## src/rtl/uvmt_cv32e40x_obi_mem_arbiter_if.sv

```systemverilog
// uvmt_cv32e40x_obi_mem_arbiter_if: two requester OBI ports plus the shared memory port.
// slave is the arbiter's view, master is the view of whoever drives the requesters and memory.
interface uvmt_cv32e40x_obi_mem_arbiter_if #(
    parameter int ADDR_WIDTH = 32,
    parameter int DATA_WIDTH = 32
);
    logic [1:0]                       s_req_i;
    logic [1:0]                       s_gnt_o;
    logic [1:0][ADDR_WIDTH-1:0]       s_addr_i;
    logic [1:0]                       s_we_i;
    logic [1:0][DATA_WIDTH/8-1:0]     s_be_i;
    logic [1:0][DATA_WIDTH-1:0]       s_wdata_i;
    logic [1:0]                       s_rvalid_o;
    logic [DATA_WIDTH-1:0]            s_rdata_o;
    logic                             s_err_o;
    logic                             m_req_o;
    logic                             m_gnt_i;
    logic [ADDR_WIDTH-1:0]            m_addr_o;
    logic                             m_we_o;
    logic [DATA_WIDTH/8-1:0]          m_be_o;
    logic [DATA_WIDTH-1:0]            m_wdata_o;
    logic                             m_rvalid_i;
    logic [DATA_WIDTH-1:0]            m_rdata_i;
    logic                             m_err_i;

    modport slave (
        input  s_req_i, s_addr_i, s_we_i, s_be_i, s_wdata_i, m_gnt_i, m_rvalid_i, m_rdata_i, m_err_i,
        output s_gnt_o, s_rvalid_o, s_rdata_o, s_err_o, m_req_o, m_addr_o, m_we_o, m_be_o, m_wdata_o
    );

    modport master (
        output s_req_i, s_addr_i, s_we_i, s_be_i, s_wdata_i, m_gnt_i, m_rvalid_i, m_rdata_i, m_err_i,
        input  s_gnt_o, s_rvalid_o, s_rdata_o, s_err_o, m_req_o, m_addr_o, m_we_o, m_be_o, m_wdata_o
    );
endinterface

```

## src/rtl/uvmt_cv32e40x_obi_mem_arbiter.sv

```systemverilog
// uvmt_cv32e40x_obi_mem_arbiter: round-robin OBI arbiter (instr=0, data=1) onto one memory port,
// with request locking until grant and an in-order ID FIFO routing responses back.
module uvmt_cv32e40x_obi_mem_arbiter #(
    parameter int ADDR_WIDTH      = 32,
    parameter int DATA_WIDTH      = 32,
    parameter int MAX_OUTSTANDING = 4
) (
    input  logic                               clk_i,
    input  logic                               rst_ni,
    uvmt_cv32e40x_obi_mem_arbiter_if.slave     bus,
    output logic [$clog2(MAX_OUTSTANDING):0]   outstanding_o,
    output logic                               protocol_err_o
);
    localparam int AW = $clog2(MAX_OUTSTANDING);

    typedef enum logic [1:0] {IDLE, LOCKED_I, LOCKED_D} state_t;

    state_t                   state_q, state_d;
    logic                     rr_q, rr_d;
    logic [MAX_OUTSTANDING-1:0] fifo_q, fifo_d;
    logic [AW-1:0]            wptr_q, wptr_d, rptr_q, rptr_d;
    logic [AW:0]              count_q, count_d;
    logic                     perr_q, perr_d;
    logic                     sel, full, req, hs, pop;
    logic [ADDR_WIDTH-1:0]    addr_sel;
    logic [DATA_WIDTH-1:0]    wdata_sel;

    always_comb begin
        sel = state_q == LOCKED_I ? 1'b0 :
              state_q == LOCKED_D ? 1'b1 :
              bus.s_req_i == 2'b01 ? 1'b0 :
              bus.s_req_i == 2'b10 ? 1'b1 : rr_q;
        // full uses the registered count so a response never combinationally releases a request
        full = count_q == (AW+1)'(MAX_OUTSTANDING);
        req = bus.s_req_i[sel] && !full;
        hs = req && bus.m_gnt_i;
        pop = bus.m_rvalid_i && count_q != '0;
        addr_sel = req ? bus.s_addr_i[sel] : '0;
        wdata_sel = req ? bus.s_wdata_i[sel] : '0;
        bus.m_req_o = req;
        bus.m_addr_o = addr_sel;
        bus.m_we_o = req && bus.s_we_i[sel];
        bus.m_be_o = req ? bus.s_be_i[sel] : '0;
        bus.m_wdata_o = wdata_sel;
        bus.s_gnt_o = hs ? (sel ? 2'b10 : 2'b01) : 2'b00;
        bus.s_rvalid_o = pop ? (fifo_q[rptr_q] ? 2'b10 : 2'b01) : 2'b00;
        bus.s_rdata_o = bus.m_rdata_i;
        bus.s_err_o = bus.m_err_i;
        // stay locked while the frozen requester keeps req high, even when gated by full
        state_d = hs ? IDLE :
                  (req || (state_q != IDLE && bus.s_req_i[sel])) ? (sel ? LOCKED_D : LOCKED_I) : IDLE;
        rr_d = hs ? ~sel : rr_q;
        fifo_d = fifo_q;
        if (hs) fifo_d[wptr_q] = sel;
        wptr_d = wptr_q + AW'(hs);
        rptr_d = rptr_q + AW'(pop);
        count_d = count_q + (AW+1)'(hs) - (AW+1)'(pop);
        perr_d = perr_q || (bus.m_rvalid_i && count_q == '0);
        outstanding_o = count_q;
        protocol_err_o = perr_q;
    end

    always_ff @(posedge clk_i or negedge rst_ni) begin
        if (!rst_ni) begin
            state_q <= IDLE;
            rr_q    <= 1'b0;
            fifo_q  <= '0;
            wptr_q  <= '0;
            rptr_q  <= '0;
            count_q <= '0;
            perr_q  <= 1'b0;
        end else begin
            state_q <= state_d;
            rr_q    <= rr_d;
            fifo_q  <= fifo_d;
            wptr_q  <= wptr_d;
            rptr_q  <= rptr_d;
            count_q <= count_d;
            perr_q  <= perr_d;
        end
    end
endmodule

```

## src/flat_wrapper.sv

```systemverilog
// flat-port wrapper written by rule: the top's interface ports become plain ports
module uvmt_cv32e40x_obi_mem_arbiter_flat 
#(
    parameter int ADDR_WIDTH      = 32,
    parameter int DATA_WIDTH      = 32,
    parameter int MAX_OUTSTANDING = 4
)
  (clk_i, rst_ni, outstanding_o, protocol_err_o, bus_s_req_i, bus_s_addr_i, bus_s_we_i, bus_s_be_i, bus_s_wdata_i, bus_m_gnt_i, bus_m_rvalid_i, bus_m_rdata_i, bus_m_err_i, bus_s_gnt_o, bus_s_rvalid_o, bus_s_rdata_o, bus_s_err_o, bus_m_req_o, bus_m_addr_o, bus_m_we_o, bus_m_be_o, bus_m_wdata_o);
  uvmt_cv32e40x_obi_mem_arbiter_if #(.ADDR_WIDTH(ADDR_WIDTH), .DATA_WIDTH(DATA_WIDTH)) bus_i ();
  input  logic clk_i;
  input  logic rst_ni;
  output logic [$clog2(MAX_OUTSTANDING):0] outstanding_o;
  output logic protocol_err_o;
  input wire logic [$bits(bus_i.s_req_i)-1:0] bus_s_req_i;
  input wire logic [$bits(bus_i.s_addr_i)-1:0] bus_s_addr_i;
  input wire logic [$bits(bus_i.s_we_i)-1:0] bus_s_we_i;
  input wire logic [$bits(bus_i.s_be_i)-1:0] bus_s_be_i;
  input wire logic [$bits(bus_i.s_wdata_i)-1:0] bus_s_wdata_i;
  input wire logic [$bits(bus_i.m_gnt_i)-1:0] bus_m_gnt_i;
  input wire logic [$bits(bus_i.m_rvalid_i)-1:0] bus_m_rvalid_i;
  input wire logic [$bits(bus_i.m_rdata_i)-1:0] bus_m_rdata_i;
  input wire logic [$bits(bus_i.m_err_i)-1:0] bus_m_err_i;
  output wire logic [$bits(bus_i.s_gnt_o)-1:0] bus_s_gnt_o;
  output wire logic [$bits(bus_i.s_rvalid_o)-1:0] bus_s_rvalid_o;
  output wire logic [$bits(bus_i.s_rdata_o)-1:0] bus_s_rdata_o;
  output wire logic [$bits(bus_i.s_err_o)-1:0] bus_s_err_o;
  output wire logic [$bits(bus_i.m_req_o)-1:0] bus_m_req_o;
  output wire logic [$bits(bus_i.m_addr_o)-1:0] bus_m_addr_o;
  output wire logic [$bits(bus_i.m_we_o)-1:0] bus_m_we_o;
  output wire logic [$bits(bus_i.m_be_o)-1:0] bus_m_be_o;
  output wire logic [$bits(bus_i.m_wdata_o)-1:0] bus_m_wdata_o;
  assign bus_i.s_req_i = bus_s_req_i;
  assign bus_i.s_addr_i = bus_s_addr_i;
  assign bus_i.s_we_i = bus_s_we_i;
  assign bus_i.s_be_i = bus_s_be_i;
  assign bus_i.s_wdata_i = bus_s_wdata_i;
  assign bus_i.m_gnt_i = bus_m_gnt_i;
  assign bus_i.m_rvalid_i = bus_m_rvalid_i;
  assign bus_i.m_rdata_i = bus_m_rdata_i;
  assign bus_i.m_err_i = bus_m_err_i;
  assign bus_s_gnt_o = bus_i.s_gnt_o;
  assign bus_s_rvalid_o = bus_i.s_rvalid_o;
  assign bus_s_rdata_o = bus_i.s_rdata_o;
  assign bus_s_err_o = bus_i.s_err_o;
  assign bus_m_req_o = bus_i.m_req_o;
  assign bus_m_addr_o = bus_i.m_addr_o;
  assign bus_m_we_o = bus_i.m_we_o;
  assign bus_m_be_o = bus_i.m_be_o;
  assign bus_m_wdata_o = bus_i.m_wdata_o;
  uvmt_cv32e40x_obi_mem_arbiter #(.ADDR_WIDTH(ADDR_WIDTH), .DATA_WIDTH(DATA_WIDTH), .MAX_OUTSTANDING(MAX_OUTSTANDING)) u_core (.clk_i(clk_i), .rst_ni(rst_ni), .bus(bus_i), .outstanding_o(outstanding_o), .protocol_err_o(protocol_err_o));
endmodule
```

## config.mk

```make
export PLATFORM = asap7
export DESIGN_NAME = uvmt_cv32e40x_obi_mem_arbiter_flat
export DESIGN_NICKNAME = d
export VERILOG_FILES = /design/src/rtl/uvmt_cv32e40x_obi_mem_arbiter_if.sv /design/src/rtl/uvmt_cv32e40x_obi_mem_arbiter.sv /design/src/flat_wrapper.sv
export SDC_FILE = /design/constraint.sdc
export NUM_CORES = 1
export LEC_CHECK = 0
export ABC_CLOCK_PERIOD_IN_PS = 600
export BUFFER_PORTS_ARGS = -buffer_cell BUFx2_ASAP7_75t_R
export CORE_MARGIN = 1.5
export CORE_UTILIZATION = 42
export CORNER = TC
export CTS_CLUSTER_DIAMETER = 20
export DETAILED_ROUTE_END_ITERATION = 8
export MAX_ROUTING_LAYER = M5
export PLACE_DENSITY = 0.9
export SETUP_SLACK_MARGIN = 15.0
export SYNTH_ARGS = -nofsm -noshare
export SYNTH_HDL_FRONTEND = slang
export SYNTH_SLANG_ARGS = --single-unit
```

## constraint.sdc

```tcl
# times in ps, capacitances in fF
create_clock -name clk_i -period 600 [get_ports clk_i]
set_clock_uncertainty 20 [all_clocks]
set_input_delay 60 -clock clk_i [delete_from_list [all_inputs] [get_ports clk_i]]
set_output_delay 60 -clock clk_i [all_outputs]
set_load 2 [all_outputs]
```

# Word level (Yosys, flattened, before mapping)
# Cells that the tools add are included.
# op_classes
n_lt_le_gt_ge	4
bitwise	1
mux	28
n_reduce_logical	13
add_sub_neg	4
eq_ne	5
# ops
cell	count
$mux 32	6
$mux 2	6
$mux 4	3
$mux 1	10
$logic_and 1x1->1	7
$lt 2x3->1 const B	2
$add 2x1->2	2
$bwmux 4	1
$eq 2x1->1 const B	2
$eq 2x2->1 const B	2
$add 3x1->3	1
$eq 3x3->1 const B	1
$logic_not 3->1	1
$reduce_bool 3->1	1
$sub 3x1->3	1
$bmux 1 s2	1
$demux 1 s2	1
$ge 2x1->1 const B	1
$logic_or 1x1->1	2
$lt 1x2->1 const B	1
$reduce_bool 2->1	1
$logic_not 1->1	1
$not 1->1	1
# word_totals
in_bits	177
word_cells	62
output_inout_bits	111
regBits	15

# Longest topological paths before layout
# Gate-level depths: netlist (run 1).
# logic_depth
depth_word	11
mapped_depth	8

# Worst setup path after synthesis (run 1)
# No wires, ideal clock.
# synth_timing
kind	reg2reg
from	reg u_core.count_q[1] (netlist: u_core.outstanding_o[1])
to	reg u_core.count_q[2] (netlist: u_core.outstanding_o[2])
path_buffers	1
setup_ps	19.0
slack_ps	248.6
required_time_ps	561.0
stages_incl_launch_ff	9
period_less_slack_ps	351.4
t_arrival_ps	312.4
path_cell_list	DFFASRHQNx1 > INVx2 > OR3x1 > OA211x2 > BUFx3 > AND3x1 > FAx1 > XNOR2x2 > XNOR2x2
# synth_via
elab_chain_len	6
elab_cells_between_ends	8
classes_between	2 x add/sub; 1 x eq/ne; 5 x reduce/logical
# synth_rtl
item	line	rtl
from (decl)	uvmt_cv32e40x_obi_mem_arbiter.sv:22	logic [AW:0] count_q, count_d;
from (signal assigned)	uvmt_cv32e40x_obi_mem_arbiter.sv:78	count_q <= count_d;
$eq 3x3->1	uvmt_cv32e40x_obi_mem_arbiter.sv:34	full = count_q == (AW+1)'(MAX_OUTSTANDING);
$logic_not 1->1	uvmt_cv32e40x_obi_mem_arbiter.sv:35	req = bus.s_req_i[sel] && !full;
$logic_and 1x1->1	uvmt_cv32e40x_obi_mem_arbiter.sv:35	
$logic_and 1x1->1	uvmt_cv32e40x_obi_mem_arbiter.sv:36	hs = req && bus.m_gnt_i;
$add 3x1->3	uvmt_cv32e40x_obi_mem_arbiter.sv:57	count_d = count_q + (AW+1)'(hs) - (AW+1)'(pop);
$sub 3x1->3 *	uvmt_cv32e40x_obi_mem_arbiter.sv:57	
net u_core.count_d[2]	uvmt_cv32e40x_obi_mem_arbiter.sv:22	
# The timed path passes the listed nets; every way through them passes the cells marked *.
# A chain may end at the register's enable or synchronous reset.

# Worst setup path in the final report (run 1)
# layout_timing
from	reg u_core.count_q[1] (netlist: u_core.outstanding_o[1])
to	out bus_s_gnt_o[0]
# layout_via
elab_chain_len	5
# layout_rtl
item	line	rtl
$eq 3x3->1	uvmt_cv32e40x_obi_mem_arbiter.sv:34	
$logic_not 1->1	uvmt_cv32e40x_obi_mem_arbiter.sv:35	
$logic_and 1x1->1	uvmt_cv32e40x_obi_mem_arbiter.sv:35	
$logic_and 1x1->1	uvmt_cv32e40x_obi_mem_arbiter.sv:36	
$mux 2	uvmt_cv32e40x_obi_mem_arbiter.sv:45	bus.s_gnt_o = hs ? (sel ? 2'b10 : 2'b01) : 2'b00;
to (decl)	flat_wrapper.sv:23	output wire logic [$bits(bus_i.s_gnt_o)-1:0] bus_s_gnt_o;
# Every way passes these cells.

==> run metrics, run 1 <==
hold depth 2; delay of the slowest cell on the worst path 89 ps; Die X 12.3 um; Inserted Diodes 0; FF+latch count, synth 15; fmax 2100 MHz; nature of the critical path startpoint flop; area of the placeable core 82.3 um2; deepest level of the CTS H-tree 1; power per unit of standard cell area 9790 mW/mm2; area share of xor/xnor cells in the synthesized design 0.0316; post-DR wirelength/cell 2.05 um; Sequential cell area 5.69 um2; maxcap violations 0; most frequently used flop master after synthesis DFFASRHQNx1_ASAP7_75t_R; Hold Startpoint bus_s_req_i[1]; worst-case hold path end point u_core.state_q[1]$_DFF_PN0_; Worst Reg2Reg Path Length in Cells 7; Clock Tree Buf Depth 2; simple-gate share of the synthesized area 0.405; R2R setup slack 202 ps; number of hold-slack violations in the final timing report 0; nets 715; share of flip-flops with an asynchronous set or reset 1.00; highest-delay cell along the critical path OA211x2_ASAP7_75t_R; number of fill cells in the layout 425; Lkg Pwr 44.8 nW; Setup Viol. Count Final 0; count of pins over their slew limit 0; main area contributors after synthesis AND2x2_ASAP7_75t_R (34%), OA21x2_ASAP7_75t_R (20%), DFFASRHQNx1_ASAP7_75t_R (16%); average size of a mapped cell 0.102 um2; required time at the worst-slack endpoint 520 ps; total congestion overflow after global routing 0; type of the setup path with the least slack flop to primary output; iteration count of the initial detailed-routing pass 2; Clock Latency Late Sink 43 ps; startpoint of the worst-slack reg-to-reg timing path u_core.outstanding_o[1]$_DFF_PN0_; Final GP Congestion 0.625; overall global routing resource usage 0.123; main combinational cell family by area after synthesis simple AND/OR/NAND/NOR gates; fraction of the mapped netlist area in adder cells 0.0203; cell with the most instances after synthesis AND2x2_ASAP7_75t_R; wire length on M2 409 um; mean number of vias per cell 5.97; length of routed M4 wiring 209 um; final sum of negative setup slack 0 ps; final WL 1240 um; combined buffer and inverter count along the critical path 3; Critical Path Start u_core.outstanding_o[1]$_DFF_PN0_; CTS tree done; initial core utilization 0.437; die area 150 um2; Yosys top cell area share 0.335; Detail Route M3 WL 478 um; worst-margin pin slew 259 ps; vertical extent of the die 12.3 um; DP Wirelength 1060 um; Max rail drop VDD 2.39 mV; TritonCTS Sinks 15; clock-pin slew of the registers on the worst-case setup and hold paths 27 ps; maximum number of pins on one net before global-route repair 75; top post-synthesis cells by count AND2x2_ASAP7_75t_R (138), OA21x2_ASAP7_75t_R (72), BUFx2_ASAP7_75t_R (54); total power of the final layout 0.496 mW; endpoint of the lowest-slack register-to-register path u_core.outstanding_o[2]$_DFF_PN0_; number of buffers created by CTS 3; combined area of the multi-input logic cells 25.0 um2; Synth warnings 1; vias after detailed routing 3592; DR DRC count 0; num rows 33; unrepaired setup endpoints after global routing no; time the worst path needs with I/O delays and setup 477 ps; Hold/Removal Path Class input pin to flop; Syn Inst Count 354; count of nets left with antenna violations after detail routing 0; fin crit share 0.794; fraction of layout instances using a drive strength above 1 0.847; wire length of the first global-routing pass 1840 um; Syn-to-layout area delta 40.9%; category of the worst setup path capture point primary output; Cell Area, Synth 36.0 um2; number of input and output port buffers inserted 221; run status completed; Slew Limit Headroom 0.191; I/O pins 288; cell at the root of the clock tree BUFx2_ASAP7_75t_R; DRC violation total after the first TritonRoute iteration 66; Max FO, Critical Path 43; arrival time worst endpoint 397 ps; Largest delay share family, worst path buffers and inverters; cell type with the highest aggregate area in the netlist AND2x2_ASAP7_75t_R; number of library cell types mapped by synthesis 26; area fraction in compound gates after synthesis 0.238; portion of the post-synthesis area used by sequential elements 0.158; CP cell instances INVx2 -> OR3x1 -> OA211x2 -> BUFx6f -> AND3x2 -> BUFx2; vias in the first global route 3535
cells in the final DEF (no fill, tap or decap):
cell,Yosys,final
XNOR2x2_ASAP7_75t_R,5,5
OA211x2_ASAP7_75t_R,3,3
INVx1_ASAP7_75t_R,16,16
INVx2_ASAP7_75t_R,1,1
AND3x2_ASAP7_75t_R,1,1
NOR2x1_ASAP7_75t_R,1,1
DFFASRHQNx1_ASAP7_75t_R,15,15
XOR2x2_ASAP7_75t_R,1,1
AOI21x1_ASAP7_75t_R,4,4
AO21x1_ASAP7_75t_R,2,2
AND2x2_ASAP7_75t_R,138,138
MAJx2_ASAP7_75t_R,4,4
AND3x1_ASAP7_75t_R,14,14
AND5x1_ASAP7_75t_R,1,1
OAI21x1_ASAP7_75t_R,1,1
BUFx6f_ASAP7_75t_R,1,1
INVx3_ASAP7_75t_R,1,1
OR3x1_ASAP7_75t_R,4,4
TIEHIx1_ASAP7_75t_R,1,15
NAND2x1_ASAP7_75t_R,7,7
FAx1_ASAP7_75t_R,1,1
BUFx2_ASAP7_75t_R,54,226
AO21x2_ASAP7_75t_R,1,1
XNOR2x1_ASAP7_75t_R,1,1
OA21x2_ASAP7_75t_R,72,72
layout make-up:
type / count / share of cell area
Multi-Input combinational cell: 261 / 0.493
Inverter: 18 / 0.0164
Sequential cell: 15 / 0.112
Tap cell: 66 / 0.0380
Clock buffer: 4 / 0.00575
Tie cell: 15 / 0.0129
Timing Repair Buffer: 223 / 0.322
worst reg2reg max path, stage by stage, from the launching register on:
cell	delay [ps]
DFFASRHQNx1_ASAP7_75t_R	86
INVx2_ASAP7_75t_R	15
OR3x1_ASAP7_75t_R	35
OA211x2_ASAP7_75t_R	89
AND3x1_ASAP7_75t_R	44
FAx1_ASAP7_75t_R	25
XNOR2x2_ASAP7_75t_R	43
XNOR2x2_ASAP7_75t_R	28
timing repair:
item,4_1_cts,5_1_grt
endpoints found under the hold margin,15,0
gates resized for setup,0,0
hold buffers,1,0
setup buffers,0,0
flip-flops by register name (all words and copies together) (netlist names):
name and cells:
u_core.wptr_q 2, u_core.protocol_err_o 1, u_core.state_q 2, u_core.outstanding_o 3, u_core.rptr_q 2, u_core.rr_q 1, u_core.fifo_q 4
metrics by stage:
stage,utilization,std cells,hold WS [ps],cell area (um2),setup slack [ps]
4_1_cts,0.616,602,11.6,50.7,129
6_report,0.616,602,12.5,50.7,123
2_1_floorplan,-,368,18.8,36.6,249
3_5_place_dp,0.612,597,38.5,50.3,181
3_3_place_gp,0.612,597,38.8,50.3,185
5_1_grt,0.616,602,10.8,50.7,115
kinds of logic after synthesis:
kind of cell	Yosys count
AOI/OAI and AO/OA	83
xor gates and xnor gates	7
adders and majority gates	5
buffers and inverters	77
DFF	15
other	1
and+or+nand+nor	166
routing by layer:
layer,vias up,track usage,part of all wire
M6,0,-,0
M1,1440,-,-
M2,1689,0.187,0.33
M3,294,0.170,0.39
M7,-,-,0
M5,0,0.0465,0.11
M4,169,0.0625,0.17
where the power goes:
group | switching (mW) | internal [mW]
clock | 0.00944 | 0.00679
combinational | 0.185 | 0.230
sequential | 0.0157 | 0.0500
worst max path at each step:
stage                     depth (start not counted)  slack [ps]                                 to
after global placement                            7         185                  bus_m_wdata_o[28]
after CTS                                         6         129                     bus_s_gnt_o[0]
after floorplan                                   8         249  u_core.outstanding_o[2]$_DFF_PN0_
after detailed placement                          7         181                    bus_m_addr_o[8]
after global routing                              6         115                     bus_s_gnt_o[0]
final                                             6         123                     bus_s_gnt_o[0]
Note: power is estimated with default switching activity, not from simulation.
==> run 2, diff against run 1 <==
ABC_AREA = 1   (was unset)
ABC_CLOCK_PERIOD_IN_PS = 490   (was 600)
CORE_UTILIZATION = 39   (was 42)
PLACE_DENSITY = 0.84   (was 0.9)
clock period = 490 ps   (was 600 ps; I/O delays follow)
==> run 2 against run 1 <==
Critical endpoint is now bus_m_wdata_o[3]. Register-to-register slack got worse by 93 ps. Area after synthesis increased by 0.57%. Largest cell class unchanged. Critical path type unchanged. Count of clock-buffer cells in the layout is the same. Combinational power grew 37%. Power up 37%.
==> run metrics, run 2 <==
Hold/Removal Path Class input pin to flop; combined buffer and inverter count along the critical path 3; CP cell instances INVx1 -> NOR2x1 -> NOR2x1 -> AOI21x1 -> BUFx3 -> AO21x1 -> AND2x2 -> BUFx2; Lkg Pwr 45.1 nW; fmax 2250 MHz; switch share 0.448; portion of the post-synthesis area used by sequential elements 0.157; Die X 12.6 um; arrival time worst endpoint 376 ps; cell type with the highest aggregate area in the netlist AND2x2_ASAP7_75t_R; fin crit share 0.909; Syn-to-layout area delta 43.2%; DP Wirelength 1070 um; number of library cell types mapped by synthesis 23; run status completed; most common library cell in the layout ignoring fill and taps BUFx2_ASAP7_75t_R; most frequent cells in the layout BUFx2_ASAP7_75t_R (227), AND2x2_ASAP7_75t_R (141), AO21x1_ASAP7_75t_R (71), INVx1_ASAP7_75t_R (22); max reg flops 4; Clock Tree Buf Depth 2; Max FO, Critical Path 71; net load switching power 0.305 mW; initial core utilization 0.398; vias after detailed routing 3746; Slew Limit Headroom 0.313; count of pins over their slew limit 0; die area 160 um2; Final Instance Area 51.8 um2; cell internal power dissipation 0.376 mW; post-CTS setup-driven buffer insertion count 0; Place WS 102 ps; number of hold-slack violations in the final timing report 0; Cell Area, Synth 36.2 um2; count of nets left with antenna violations after detail routing 0; length of routed M4 wiring 202 um; vertical extent of the die 12.6 um; number of input and output port buffers inserted 221; maximum number of pins on one net before global-route repair 76; final sum of negative setup slack 0 ps; TritonCTS Sinks 15; maxcap violations 0; type of the setup path with the least slack flop to primary output; worst-case setup margin in the final layout 44.6 ps; iteration count of the initial detailed-routing pass 3; DRC violation total after the first TritonRoute iteration 90; average size of a mapped cell 0.0989 um2; Syn Inst Count 366; fraction of layout instances using a drive strength above 1 0.697; required time at the worst-slack endpoint 421 ps; Synth warnings 1; worst-margin pin slew 220 ps; unrepaired setup endpoints after global routing no; cell at the root of the clock tree BUFx2_ASAP7_75t_R; Gate power share 0.835; I/O pins 288; Worst path most repeated cell NOR2x1_ASAP7_75t_R; cell with the most instances after synthesis AND2x2_ASAP7_75t_R; time the worst path needs with I/O delays and setup 445 ps; share of flip-flops with an asynchronous set or reset 1.00; number of buffers created by CTS 3; DR DRC count 0; Setup Viol. Count Final 0; CTS tree done; most frequently used flop master after synthesis DFFASRHQNx1_ASAP7_75t_R; Final GP Congestion 0.600; total power of the final layout 0.681 mW; nature of the critical path startpoint flop; Clock Latency Late Sink 44 ps; nets 733; overall global routing resource usage 0.118; category of the worst setup path capture point primary output; FF+latch count, synth 15; wire length of the first global-routing pass 1900 um; Largest delay share family, worst path buffers and inverters; Clock power frac 0.040; wire length on M2 392 um; Inserted Diodes 0; DP Area 51.2 um2; mean number of vias per cell 6.00; delay of the slowest cell on the worst path 72 ps; post-DR wirelength/cell 2.00 um; vias in the first global route 3729; deepest level of the CTS H-tree 1; clock-pin slew of the registers on the worst-case setup and hold paths 30 ps; final WL 1250 um; power per unit of standard cell area 13200 mW/mm2; main area contributors after synthesis AND2x2_ASAP7_75t_R (34%), AO21x1_ASAP7_75t_R (17%), DFFASRHQNx1_ASAP7_75t_R (16%); Yosys top cell area share 0.341; Most flops, register u_core.fifo_q; Detail Route M3 WL 494 um; total congestion overflow after global routing 0; highest-delay cell along the critical path DFFASRHQNx1_ASAP7_75t_R; top post-synthesis cells by count AND2x2_ASAP7_75t_R (141), AO21x1_ASAP7_75t_R (71), BUFx2_ASAP7_75t_R (57); sequential cell fraction of total power 0.125; WHS 3.67 ps; Max rail drop VDD 3.34 mV; num rows 35; area of the placeable core 90.8 um2
-- run 2: cell types whose count changed after synthesis, sizes merged, moves of 4 or more --
| cell | delta |
|---|---|
| INV | +5 |
| NOR2 | +13 |
| AO21 | +68 |
| AND3 | -11 |
| XNOR2 | -5 |
| NOR3 | +6 |
| MAJ | -4 |
| OA21 | -69 |
| XOR2 | +5 |
-- run 2: final cells by class --
cell class / count / area (um2)
tie: 15 / 0.656
multi-input combinational: 270 / 25.3
fill: 503 / 39.0
tap: 70 / 2.04
inverter: 23 / 1.02
clock buffer: 4 / 0.423
timing repair buffer: 227 / 16.7
sequential: 15 / 5.69
-- run 2: worst reg2reg max path, stage delays in order, from the launching register on --
cell and delay [ps]:
DFFASRHQNx1_ASAP7_75t_R 67, INVx1_ASAP7_75t_R 25, NOR2x1_ASAP7_75t_R 20, INVx1_ASAP7_75t_R 16, OAI21x1_ASAP7_75t_R 18, NAND2x1_ASAP7_75t_R 16
AOI21x1_ASAP7_75t_R 14, BUFx6f_ASAP7_75t_R 35, NAND2x2_ASAP7_75t_R 53, NOR2x1_ASAP7_75t_R 23, FAx1_ASAP7_75t_R 47, INVx1_ASAP7_75t_R 14
-- run 2: cells by family (layout without fill, tap and decap cells) --
group           count (synthesis)  in the layout  share of synthesized area
xor+xnor                        7              7                     0.0310
simple gates                  178            178                      0.450
compound gates                 84             84                      0.212
buf+inv                        80            254                      0.143
fa+ha+maj                       1              1                    0.00564
other cells                     1             15                    0.00121
flops                          15             15                      0.157
-- run 2: final timing paths --
| path | start | end | slack [ps] | cells past startpoint |
|---|---|---|---|---|
| worst max-delay path | u_core.state_q[1]$_DFF_PN0_ | bus_m_wdata_o[3] | 45 | 8 |
| worst min-delay path | bus_m_rvalid_i | u_core.protocol_err_o$_DFF_PN0_ | 4 | 2 |
| worst max register to register | u_core.state_q[0]$_DFF_PN0_ | u_core.outstanding_o[1]$_DFF_PN0_ | 108 | 11 |
| worst min register to register | u_core.protocol_err_o$_DFF_PN0_ | u_core.protocol_err_o$_DFF_PN0_ | 47 | 2 |
| max in group asynchronous | rst_ni | u_core.outstanding_o[0]$_DFF_PN0_ | 385 | 4 |
| min in group asynchronous | rst_ni | u_core.fifo_q[0]$_DFFE_PN0P_ | 13 | 3 |
-- run 2: per-layer routing --
layer	share of wire	vias up	global-route usage
M1	-	1474	-
M2	0.31	1757	0.169
M3	0.40	302	0.159
M4	0.16	213	0.0604
M5	0.13	0	0.0649
M6	0	0	-
M7	0	-	-
-- run 2: power groups by stage --
stage | registers, mW | logic (mW) | clock network, mW
finish | 0.0851 | 0.569 | 0.0270
global route | 0.0864 | 0.600 | 0.0281
CTS | 0.0850 | 0.574 | 0.0268
detailed placement | 0.0863 | 0.573 | 0
global placement | 0.0855 | 0.567 | 0
floorplan | 0.0785 | 0.455 | 0
-- run 2: what timing repair did --
item | 4_1_cts | 5_1_grt
hold endpoints to repair | 15 | 0
gates resized for setup | 0 | 0
hold buffers | 3 | 0
setup endpoints to repair | 0 | 0
-- run 2: metrics by stage --
stage,utilization,cells
3_5_place_dp,0.563,617
6_report,0.570,624
4_1_cts,0.570,624
3_3_place_gp,0.563,617
5_1_grt,0.570,624
2_1_floorplan,-,380
==> run 3, diff against run 2 <==
CAP_MARGIN = 25   (was unset)
CTS_BUF_LIST = BUFx16f_ASAP7_75t_R   (was unset)
==> run 3 against run 2 <==
Sequential share of layout area decreased by 0.080 points. Cell count decreased by 0.48%. Setup slack better by 11 ps. Global-route usage is 0.067 points higher.
==> run metrics, run 3 (synthesis results as in run 2) <==
run status completed; CP cell instances INVx1 -> NOR2x1 -> NOR2x1 -> AOI21x1 -> BUFx3 -> AO21x1 -> AND2x2 -> BUFx2; arrival time worst endpoint 365 ps; Worst path most repeated cell NOR2x1_ASAP7_75t_R; final sum of negative setup slack 0 ps; Clock Tree Buf Depth 2; startpoint of the worst-slack reg-to-reg timing path u_core.state_q[0]$_DFF_PN0_; fraction of layout instances using a drive strength above 1 0.695; wire length of the first global-routing pass 1910 um; total congestion overflow after global routing 0; fmax 2300 MHz; number of input and output port buffers inserted 221; deepest level of the CTS H-tree 1; category of the worst setup path capture point primary output; time the worst path needs with I/O delays and setup 434 ps; Setup Viol. Count Final 0; Final GP Congestion 0.600; nature of the critical path startpoint flop; cell at the root of the clock tree BUFx16f_ASAP7_75t_R; hold-fix buffer count after cts 0; type of the setup path with the least slack flop to primary output; number of hold-slack violations in the final timing report 0; Die X 12.6 um; worst-margin pin slew 230 ps; most common library cell in the layout ignoring fill and taps BUFx2_ASAP7_75t_R; post-DR wirelength/cell 2.02 um; final WL 1250 um; fin crit share 0.887; die area 160 um2; maximum number of pins on one net before global-route repair 76; DR DRC count 0; unrepaired setup endpoints after global routing no; combined buffer and inverter count along the critical path 3; power per unit of standard cell area 13700 mW/mm2; Critical Path Start u_core.state_q[1]$_DFF_PN0_; Slew Limit Headroom 0.281; clock-pin slew of the registers on the worst-case setup and hold paths 9 ps; Hold/Removal Path Class input pin to async pin; Most flops, register u_core.fifo_q; vias after detailed routing 3736; Max FO, Critical Path 71; total power of the final layout 0.714 mW; required time at the worst-slack endpoint 421 ps; most frequent cells in the layout BUFx2_ASAP7_75t_R (221), AND2x2_ASAP7_75t_R (141), AO21x1_ASAP7_75t_R (71), INVx1_ASAP7_75t_R (22); max reg flops 4; Syn-to-layout area delta 44.2%; Clock Latency Late Sink 36 ps; count of pins over their slew limit 0; maxcap violations 0; vertical extent of the die 12.6 um; count of nets left with antenna violations after detail routing 0; Lkg Pwr 46.0 nW; number of buffers created by CTS 3; endpoint of the lowest-slack register-to-register path u_core.outstanding_o[1]$_DFF_PN0_; iteration count of the initial detailed-routing pass 2; nets 730; Inserted Diodes 0; PostCTS Resize Cnt 0; DP Wirelength 1070 um; num rows 35; overall global routing resource usage 0.119; TritonCTS Sinks 15; post-CTS setup-driven buffer insertion count 0; initial core utilization 0.398; vias in the first global route 3733; I/O pins 288; DRC violation total after the first TritonRoute iteration 85; area of the placeable core 90.8 um2; highest-delay cell along the critical path DFFASRHQNx1_ASAP7_75t_R; mean number of vias per cell 6.02; Max rail drop VDD 3.74 mV; R2R setup slack 107 ps; Largest delay share family, worst path buffers and inverters; CTS tree done; Worst Reg2Reg Path Length in Cells 11; delay of the slowest cell on the worst path 66 ps
-- run 3: through the flow --
stage / hold WS (ps) / util / setup slack [ps] / std cells / instance area [um2]
after CTS: 0.0514 / 0.575 / 75.4 / 621 / 52.2
final: 0.301 / 0.575 / 55.5 / 621 / 52.2
after floorplan: 7.84 / - / 138 / 380 / 36.8
after detailed placement: 37.8 / 0.563 / 102 / 617 / 51.2
after global routing: 1.76 / 0.575 / 48.1 / 621 / 52.2
after global placement: 37.8 / 0.563 / 113 / 617 / 51.2
-- run 3: routing by layer --
metal	routed length (um)	GRT usage	up-vias
M4	203	0.0599	213
M6	0	-	0
M7	0	-	-
M3	497	0.160	311
M5	158	0.0649	0
M1	-	-	1468
M2	392	0.170	1744
-- run 3: worst max path at each step --
stage / cells past startpoint / slack [ps] / to
after detailed placement: 11 / 102 / u_core.outstanding_o[1]$_DFF_PN0_
final: 8 / 56 / bus_m_wdata_o[3]
after global routing: 8 / 48 / bus_m_wdata_o[6]
after CTS: 10 / 75 / bus_s_gnt_o[1]
after floorplan: 10 / 138 / u_core.outstanding_o[2]$_DFF_PN0_
after global placement: 11 / 113 / u_core.outstanding_o[1]$_DFF_PN0_
-- run 3: area by class of cell --
class / instances / area [um2]
sequential: 15 / 5.69
tie: 15 / 0.656
timing repair buffer: 224 / 16.5
tap: 70 / 2.04
fill: 502 / 38.6
inverter: 23 / 1.02
clock buffer: 3 / 0.962
clock inverter: 1 / 0.0583
multi-input combinational: 270 / 25.3
-- run 3: report_power, final --
| part | leakage [nW] | internal (mW) | switching, mW |
|---|---|---|---|
| Combinational | 41.7 | 0.297 | 0.273 |
| Sequential | 2.68 | 0.0648 | 0.0209 |
| Clock | 1.59 | 0.0428 | 0.0157 |
| Total | 46.0 | 0.405 | 0.309 |
